==> config.mk <==
export PLATFORM = asap7
export DESIGN_NAME = rate_sequencer
export DESIGN_NICKNAME = d
export VERILOG_FILES = /design/src/rtl/rate_sequencer.sv
export SDC_FILE = /design/constraint.sdc
export NUM_CORES = 1
export LEC_CHECK = 0
export BUFFER_PORTS_ARGS = -buffer_cell BUFx2_ASAP7_75t_R
export CAP_MARGIN = 20
export CORE_ASPECT_RATIO = 1.75
export CORE_MARGIN = 1.2
export CORE_UTILIZATION = 45
export CORNER = TC
export CTS_BUF_LIST = BUFx8_ASAP7_75t_R
export CTS_CLUSTER_DIAMETER = 8
export CTS_CLUSTER_SIZE = 30
export DETAILED_ROUTE_END_ITERATION = 7
export PLACE_DENSITY_LB_ADDON = 0.12
export SLEW_MARGIN = 5
export SYNTH_ARGS = -nofsm -noshare
export SYNTH_HDL_FRONTEND = slang
export SYNTH_SLANG_ARGS = --single-unit
export TNS_END_PERCENT = 5
==> constraint.sdc <==
# times in ps, capacitances in fF
create_clock -name clock -period 310 [get_ports clock]
set_input_delay 15.5 -clock clock [delete_from_list [all_inputs] [get_ports clock]]
set_output_delay 15.5 -clock clock [all_outputs]
set_load 0.5 [all_outputs]
==> src/rtl/rate_sequencer.sv <==
`default_nettype none
// ============================================================================
// Module  : rate_sequencer
// Purpose : 48 kHz / decimated enables plus filter start/done handshake.
// Revision: 1.0  initial release
// ============================================================================
module rate_sequencer #(
  parameter int CLK_DIV = 2083,
  parameter int DIV_W   = 12
) (
  input  logic       clock,
  input  logic       reset,
  input  logic [3:0] cfg_nfreq,
  input  logic       cfg_load,
  output logic [3:0] nfreq_active,
  output logic [3:0] phase,
  output logic       en48k,
  output logic       endecim,
  output logic       filt_start,
  input  logic       filt_done,
  output logic       busy,
  output logic       overrun,
  input  logic       overrun_clr,
  output logic [7:0] drop_cnt
);

  localparam logic [DIV_W-1:0] C_DIV_LAST = DIV_W'(CLK_DIV - 1);

  typedef enum logic [1:0] {
    ST_IDLE  = 2'd0,
    ST_START = 2'd1,
    ST_WAIT  = 2'd2
  } state_t;

  logic [DIV_W-1:0] r_div_cnt;
  logic             r_en48k;
  logic             r_endecim;
  logic [3:0]       r_nfreq_active;
  logic [3:0]       r_phase;
  logic             r_pending;
  logic [3:0]       r_pending_val;
  logic             r_overrun;
  logic [7:0]       r_drop_cnt;
  state_t           r_state;
  state_t           w_state_nxt;

  logic             w_tick;
  logic             w_boundary;
  logic [3:0]       w_cfg_val;
  logic             w_filt_start;
  logic             w_busy;
  logic             w_drop;

  assign w_tick     = (r_div_cnt == C_DIV_LAST);
  assign w_boundary = w_tick && (r_phase == 4'd0);
  assign w_cfg_val  = (cfg_nfreq == 4'd0) ? 4'd1 : cfg_nfreq;

  always_ff @(posedge clock) begin
    if (reset) begin
      r_div_cnt <= '0;
      r_en48k   <= 1'b0;
    end else begin
      r_div_cnt <= w_tick ? '0 : r_div_cnt + DIV_W'(1);
      r_en48k   <= w_tick;
    end
  end

  // A cfg_load coinciding with the boundary stays pending for the next frame.
  always_ff @(posedge clock) begin
    if (reset) begin
      r_endecim      <= 1'b0;
      r_nfreq_active <= 4'd1;
      r_phase        <= 4'd0;
      r_pending      <= 1'b0;
      r_pending_val  <= 4'd1;
    end else begin
      r_endecim <= w_boundary;
      if (w_boundary) begin
        if (r_pending) begin
          r_nfreq_active <= r_pending_val;
          r_phase        <= r_pending_val - 4'd1;
        end else begin
          r_phase        <= r_nfreq_active - 4'd1;
        end
      end else if (w_tick) begin
        r_phase <= r_phase - 4'd1;
      end
      if (cfg_load) begin
        r_pending_val <= w_cfg_val;
        r_pending     <= 1'b1;
      end else if (w_boundary && r_pending) begin
        r_pending     <= 1'b0;
      end
    end
  end

  always_ff @(posedge clock) begin
    if (reset) begin
      r_state <= ST_IDLE;
    end else begin
      r_state <= w_state_nxt;
    end
  end

  always_comb begin
    w_state_nxt  = r_state;
    w_filt_start = 1'b0;
    w_busy       = 1'b0;
    w_drop       = 1'b0;
    case (r_state)
      ST_IDLE: begin
        if (r_en48k) w_state_nxt = ST_START;
      end
      ST_START: begin
        w_filt_start = 1'b1;
        w_busy       = 1'b1;
        w_drop       = r_en48k;
        w_state_nxt  = ST_WAIT;
      end
      ST_WAIT: begin
        w_busy = 1'b1;
        w_drop = r_en48k;
        if (filt_done) w_state_nxt = ST_IDLE;
      end
      default: w_state_nxt = ST_IDLE;
    endcase
  end

  // A drop on the clearing cycle wins: the counter restarts at one.
  always_ff @(posedge clock) begin
    if (reset) begin
      r_overrun  <= 1'b0;
      r_drop_cnt <= 8'd0;
    end else if (w_drop) begin
      r_overrun <= 1'b1;
      if (overrun_clr)               r_drop_cnt <= 8'd1;
      else if (r_drop_cnt != 8'hFF)  r_drop_cnt <= r_drop_cnt + 8'd1;
    end else if (overrun_clr) begin
      r_overrun  <= 1'b0;
      r_drop_cnt <= 8'd0;
    end
  end

  assign nfreq_active = r_nfreq_active;
  assign phase        = r_phase;
  assign en48k        = r_en48k;
  assign endecim      = r_endecim;
  assign filt_start   = w_filt_start;
  assign busy         = w_busy;
  assign overrun      = r_overrun;
  assign drop_cnt     = r_drop_cnt;

endmodule
`default_nettype wire

==> summary.log, run 1 <==
[outcome] result of the run completed
[logic_synthesis] Post-Syn Area 26.38 um2
[detailed_routing] residual antenna-violating net count after detailed routing 0
[critical_path] endpoint arrival time on the critical path 324 ps
[clock_network] root buf cell BUFx8
[power_and_ir_drop] Max VDD drop 4.969 mV
[logic_synthesis] dominant cell by count in the synthesized netlist INVx1
[sta] setup violators final 0
[floorplanning] DIE AREA 102.6 um2
[logic_synthesis] top post-synthesis cells by count 39 x INVx1, 38 x DFFHQNx1, 20 x NAND2x1
[power_and_ir_drop] switching share of power 21.84%
[clock_network] total clock sinks 38
[critical_path] Setup crit start kind flop
[power_and_ir_drop] switching power summed over all nets 0.00006265 W
[floorplanning] Core Box Area 55.64 um2
[logic_synthesis] most instantiated flip-flop cell in the synthesis netlist DFFHQNx1
[layout] Synth-to-Final Area Change 21.62%
[detailed_routing] total via count in the routed design 1839
[logic_synthesis] register bit count reported by yosys 38
[logic_synthesis] Avg Inst Size Synth 0.1232 um2
[critical_path] cell-by-cell trace of the critical path OR5x1 -> OR4x1 -> OR3x1 -> OR2x2 -> XNOR2x1 -> AND2x2
[clock_network] number of setup buffers added after CTS 0
[logic_synthesis] number of distinct standard cells referenced by the synthesized netlist 24
[detailed_routing] Final Routed Wirelength 457 um
[sta] clock skew after layout 2.583 ps
[sta] share of the clock period used by the worst path 92.91%
[layout] Nets 262
[logic_synthesis] async set-or-reset flop fraction in the synthesized netlist 0%
[place] IO Port Bufs 29
[clock_network] number of CTS-inserted buffers 5
[place] post-detailed-placement cell area 30.73 um2
[detailed_routing] Vias per Instance 5.641
[sta] Fmax achieved 3472 MHz
[place] routability-driven placement congestion ratio 0.4680
[grt] Tot GR Track Use 5.808%
[floorplanning] width of the die 8.187 um
[power_and_ir_drop] internal cell power 0.0002242 W
[power_and_ir_drop] leakage power of the design 30.27 nW
[detailed_routing] number of remaining DRC errors 0
[layout] fraction of final layout cells with drive strength greater than 1 32.28%
[layout] number of fill cells 370
[logic_synthesis] Syn Nets 223
[clock_network] Reg clk slew, reported paths 15 ps
[floorplanning] initial cell density of the core 47.41%
[floorplanning] die height 12.53 um
[power_and_ir_drop] proportion of power drawn by flip-flops and latches 52.6%
[sta] Fin. Hold Viols 0
[logic_synthesis] most area-consuming cells after synthesis DFFHQNx1 42%, NAND2x1 6.6%, INVx1 6.5%
[detailed_routing] wire per inst 1.402 um
[logic_synthesis] area fraction of the dominant cell type after synthesis 42.01%
[critical_path] Worst R2R Start r_div_cnt[3]
[layout] total non-filler cell area in the finished layout 32.08 um2
[detailed_routing] 1st-pass router iterations 2
[sta] unrepaired setup endpoints after global routing false
[place] HPWL reported at the end of detailed placement 362.8 um
[critical_path] Critical path buffers and inverters 0
[sta] total negative slack for setup checks 0 ps
[critical_path] required time of the worst setup path 346 ps
[detailed_routing] 1st-iter DRT viols 12
[grt] wire length of the first global-routing pass 771 um
[sta] clock period minus worst slack 288.0 ps
[power_and_ir_drop] Clock power frac 41.6%
[clock_network] Longest Clk Path Bufs 2
[grt] Overflow after GRT 0
[job] max_cap viols 0
[floorplanning] number of standard-cell rows in the floorplan 36
[clock_network] count of H-tree levels built during CTS 2
[clock_network] worst-skew pair later-pin latency 48 ps
[critical_path] Slowest-stage cell, CP DFFHQNx1
[critical_path] critical path launch point r_div_cnt[3]
[power_and_ir_drop] power density over cell area 8944 mW/mm2
[critical_path] cell family with the largest share of critical-path delay simple AND/OR/NAND/NOR gates
[logic_synthesis] count of mapped cells out of synthesis 214
[grt] number of global-route vias before repair 1772
[critical_path] max incr delay on CP 64 ps
[clock_network] TritonCTS clock tree built
[sta] Slew Limit Headroom 69.37%
[sta] slew of the pin with the lowest slew margin 98.02 ps
[power_and_ir_drop] combinational group share of total power 5.9%
[logic_synthesis] total of warnings raised by yosys 1
[layout] diode insertion count for antenna repair 0
[sta] fin. max-slew vios 0
[critical_path] biggest fanout along the worst timing path 5
[floorplanning] I/O pin cnt 30
[logic_synthesis] share of synthesized area occupied by flip-flops and latches 42.01%
[critical_path] kind of end point of the critical path flop
[critical_path] path type of the worst setup path reg2reg
[min_path] Hold/Removal Path Class in2reg
[min_path] Hold Startpoint cfg_nfreq[2]
[grt] pin count of the biggest net entering global routing 16
[logic_synthesis] leading area contributor after synthesis DFFHQNx1
logic make-up (layout without fill, tap and decap cells):
group	Yosys count	in the layout	share of synthesized area [%]
simple gates	92	92	31.90
flops	38	38	42.01
xor+xnor	8	8	4.920
compound gates	33	33	13.60
buf+inv	43	83	7.573
power by group through the flow:
stage	sequential (W)	combinational (W)	clock [W]
final	0.000151	0.0000168	0.000119
after global routing	0.000151	0.0000178	0.000126
after CTS	0.000151	0.0000167	0.000121
after detailed placement	0.000155	0.0000164	0
after global placement	0.000155	0.0000164	0
after floorplan	0.000155	0.0000131	0
final cells by class:
type / count / area, um2 / area share, %
well taps: 72 / 2.100 / 6.545
flip-flops and latches: 38 / 11.08 / 34.55
clock buffers: 6 / 1.050 / 3.273
repair buffers: 36 / 2.697 / 8.409
clock inverters: 2 / 0.1458 / 0.4545
multi-input cells: 133 / 13.30 / 41.45
inverters: 39 / 1.706 / 5.318
flip-flops by register name (all words and copies together) (netlist names):
| signal | flops |
|---|---|
| r_state | 2 |
| r_div_cnt | 12 |
| endecim | 1 |
| nfreq_active | 4 |
| en48k | 1 |
| drop_cnt | 8 |
| r_pending_val | 4 |
| r_pending | 1 |
| phase | 4 |
| overrun | 1 |
placed cells by master, fill, tap and decap left out, drive strengths merged, types with 6 or more instances in the layout:
cell	netlist	routed
AND4	10	10
OA211	7	7
OR4	6	6
NOR2	10	10
AND3	16	16
BUF	4	42
AND2	12	12
XNOR2	6	6
INV	39	41
NAND2	20	20
AO21	11	11
OR2	7	7
OR3	8	8
DFFHQN	38	38
worst register-to-register path: cells and delay by family, from the launching register on:
family	cells	stage delay [ps]
simple gates	5	201
flops	1	64
xor+xnor	1	12
stage by stage:
stage	instances	setup WS (ps)	power [W]	hold WS (ps)	utilization (%)
floorplan	214	19.57	0.0001679	31.92	-
global placement	316	23.19	0.0001719	43.25	55.24
detailed placement	316	18.68	0.0001719	43.40	55.24
CTS	325	22.71	0.0002886	0.6887	57.52
global route	326	15.53	0.0002940	0.1049	57.65
finish	326	21.99	0.0002869	1.577	57.65
path summary, 6_finish.rpt:
kind	to	depth (start not counted)	slack (ps)
worst max-delay path	r_div_cnt[11]	6	22
worst min-delay path	r_pending_val[2]	2	2
worst max register to register	r_div_cnt[11]	6	22
worst min register to register	r_state[0]	1	65
per-layer routing:
layer,vias up,wire length [um],track usage [%]
M1,784,-,-
M6,0,0,0
M3,75,241,12.94
M5,0,15,2.026
M7,-,0,0
M4,18,32,2.004
M2,962,168,11.22
timing repair:
action | 4_1_cts | 5_1_grt
hold endpoints to repair | 3 | 1
resized for setup | 0 | 0
hold buffers | 1 | 1
Power figures use the tool's default switching activity.
==> run 2: changes to the inputs <==
CELL_PAD_IN_SITES_DETAIL_PLACEMENT = 0   (was not set)
CELL_PAD_IN_SITES_GLOBAL_PLACEMENT = 2   (was not set)
CORE_UTILIZATION = 38   (was 45)
==> run 2 against run 1 <==
Cell count is 2.8% higher. Clock skew is 0.33 ps higher. Register-to-register slack improved by 2 ps. Setup slack improved by 1.6 ps. Total power fell by 4.1%. Sequential cell count unchanged. Critical path type unchanged.
==> summary.log, run 2 (synthesized netlist as in run 1, its figures left out) <==
[critical_path] biggest fanout along the worst timing path 7 [+2]
[floorplanning] number of standard-cell rows in the floorplan 40 [+11%]
[grt] wire length of the first global-routing pass 855 um [+11%]
[critical_path] path type of the worst setup path reg2reg
[critical_path] Slowest-stage cell, CP DFFHQNx1
[layout] Nets 263 [+0.38%]
[sta] fin worst setup slack 23.59 ps [+1.599 ps]
[critical_path] depth of the most critical reg-to-reg path 6 [unchanged]
[power_and_ir_drop] leakage power of the design 30.21 nW [-0.18%]
[layout] Synth-to-Final Area Change 22.22%
[clock_network] number of setup buffers added after CTS 0 [unchanged]
[sta] clock period minus worst slack 286.4 ps [-1.599 ps]
[detailed_routing] amount of wire on M4 after detailed routing 24 um [-25%]
[floorplanning] initial cell density of the core 39.33% [-8.1 points]
[min_path] Hold Startpoint cfg_nfreq[2]
[clock_network] Longest Clk Path Bufs 2 [unchanged]
[clock_network] total clock sinks 38 [unchanged]
[layout] register with the most flip-flops r_div_cnt
[critical_path] endpoint arrival time on the critical path 322 ps [-2 ps]
[critical_path] required time of the worst setup path 346 ps [about the same]
[place] routability-driven placement congestion ratio 0.5061 [+8.1%]
[critical_path] Setup crit start kind flop
[layout] diode insertion count for antenna repair 0 [unchanged]
[clock_network] number of CTS-inserted buffers 5 [unchanged]
[layout] most common library cell in the layout ignoring fill and taps INVx1
[job] max_cap viols 0 [unchanged]
[detailed_routing] 1st-pass router iterations 3 [+1]
[min_path] Hold/Removal Path Class in2reg
[clock_network] Reg clk slew, reported paths 16 ps [about the same]
[detailed_routing] total via count in the routed design 1866 [+1.5%]
[grt] number of global-route vias before repair 1871 [+5.6%]
[sta] clock skew after layout 2.915 ps [+0.3318 ps]
[layout] register area 11.08 um2 [unchanged]
[min_path] hold path depth 2 [unchanged]
[layout] flip-flop count of the largest register after layout 12 [unchanged]
[detailed_routing] number of remaining DRC errors 0 [unchanged]
[critical_path] max incr delay on CP 71 ps [+7 ps]
[min_path] Endpoint, Worst Hold r_pending_val[2]
[sta] Fin. Hold Viols 0 [unchanged]
[detailed_routing] Final Routed Wirelength 512 um [+12%]
[floorplanning] die height 13.42 um [+7.1%]
[layout] combined area of the multi-input logic cells 13.30 um2 [unchanged]
[floorplanning] I/O pin cnt 30 [unchanged]
[layout] number of fill cells 368 [-0.54%]
[clock_network] CTS Hold Buffers Added 1 [unchanged]
[sta] slew of the pin with the lowest slew margin 104.5 ps [+6.488 ps]
[detailed_routing] Vias per Instance 5.570 [-1.3%]
[clock_network] TritonCTS clock tree built
[detailed_routing] 1st-iter DRT viols 22 [+10]
[sta] Fmax achieved 3491 MHz [+0.56%]
[grt] Tot GR Track Use 5.776% [-0.032 points]
[clock_network] worst-skew pair later-pin latency 48 ps [about the same]
[place] IO Port Bufs 29 [unchanged]
[outcome] result of the run completed
[sta] fin. max-slew vios 0 [unchanged]
[grt] pin count of the biggest net entering global routing 16 [unchanged]
[clock_network] Resize count post-CTS 0 [unchanged]
[sta] setup violators final 0 [unchanged]
[sta] Slew Limit Headroom 67.34% [-2.0 points]
[detailed_routing] M3 wire length 284 um [+18%]
[sta] share of the clock period used by the worst path 92.39% [-0.52 points]
[power_and_ir_drop] Max VDD drop 2.567 mV [-48%]
[sta] Fin Hold WS 2.288 ps [+0.7110 ps]
[floorplanning] Core Box Area 67.07 um2 [+21%]
[place] HPWL reported at the end of detailed placement 400.5 um [+10%]
[sta] total negative slack for setup checks 0 ps [unchanged]
[critical_path] kind of end point of the critical path flop
[power_and_ir_drop] power density over cell area 8537 mW/mm2 [-4.5%]
[critical_path] cell-by-cell trace of the critical path OR5x1 -> OR4x1 -> OR3x1 -> OR2x2 -> XNOR2x1 -> AND2x2
[place] worst setup timing slack at the placement stage 21.63 ps [+2.956 ps]
[detailed_routing] M2 WL 185 um [+10%]
[floorplanning] DIE AREA 116.7 um2 [+14%]
[grt] Overflow after GRT 0 [unchanged]
[critical_path] endpoint of the worst register-to-register path r_div_cnt[11]
[layout] highest-count cells in the layout ignoring fill and taps 41 x INVx1, 38 x DFFHQNx1, 31 x BUFx2
[sta] unrepaired setup endpoints after global routing false
[critical_path] register-to-register path setup slack 24 ps [+2 ps]
[clock_network] root buf cell BUFx8
[layout] fraction of final layout cells with drive strength greater than 1 31.76% [-0.52 points]
[detailed_routing] residual antenna-violating net count after detailed routing 0 [unchanged]
[detailed_routing] wire per inst 1.528 um [+9.0%]
[clock_network] count of H-tree levels built during CTS 2 [unchanged]
[critical_path] Worst R2R Start r_div_cnt[0]
[floorplanning] width of the die 8.697 um [+6.2%]
[run 2: how the worst max path moves through the flow]
stage | from | endpoint | slack [ps]
final | r_div_cnt[0] | r_div_cnt[11] | 24
after detailed placement | r_div_cnt[0] | r_div_cnt[11] | 22
after global placement | r_div_cnt[0] | r_div_cnt[11] | 26
after global routing | r_div_cnt[0] | r_div_cnt[11] | 16
after CTS | r_div_cnt[0] | r_div_cnt[11] | 25
after floorplan | r_div_cnt[3] | r_div_cnt[11] | 20
[run 2: power breakdown]
part | switching, W | leakage [nW] | internal [W]
clock | 0.0000501 | 1.32 | 0.0000574
combinational | 0.00000858 | 20.5 | 0.00000821
sequential | 0.00000289 | 8.36 | 0.000148
total | 0.0000615 | 30.2 | 0.000214
[run 2: cell type report]
class | count | share of cell area (%)
timing repair buffer | 37 | 8.639
sequential | 38 | 34.37
clock buffer | 5 | 2.714
clock inverter | 3 | 0.4975
multi-input combinational | 133 | 41.25
tap | 80 | 7.237
inverter | 39 | 5.292
[run 2: worst max-delay path: cells and delay by family, from the launching register on]
kind / cells / cell delay, ps
XOR/XNOR: 1 / 12
flip-flops: 1 / 71
AND/OR/NAND/NOR: 5 / 189
[run 2: layer usage]
metal	vias to the layer above	GRT usage [%]	share of wire [%]
M1	785	-	-
M2	1002	10.55	36
M3	59	13.32	55
M4	20	1.737	4.7
M5	0	2.220	3.3
M6	0	0	0
M7	-	0	0
[run 2: through the flow]
| stage | instance area [um2] | utilization, % | std cells | power (W) |
|---|---|---|---|---|
| floorplan | 26.38 | - | 214 | 0.0001679 |
| global placement | 31.06 | 46.30 | 325 | 0.0001720 |
| detailed placement | 31.06 | 46.30 | 325 | 0.0001719 |
| CTS | 32.16 | 47.96 | 334 | 0.0002773 |
| global route | 32.24 | 48.07 | 335 | 0.0002835 |
| finish | 32.24 | 48.07 | 335 | 0.0002752 |
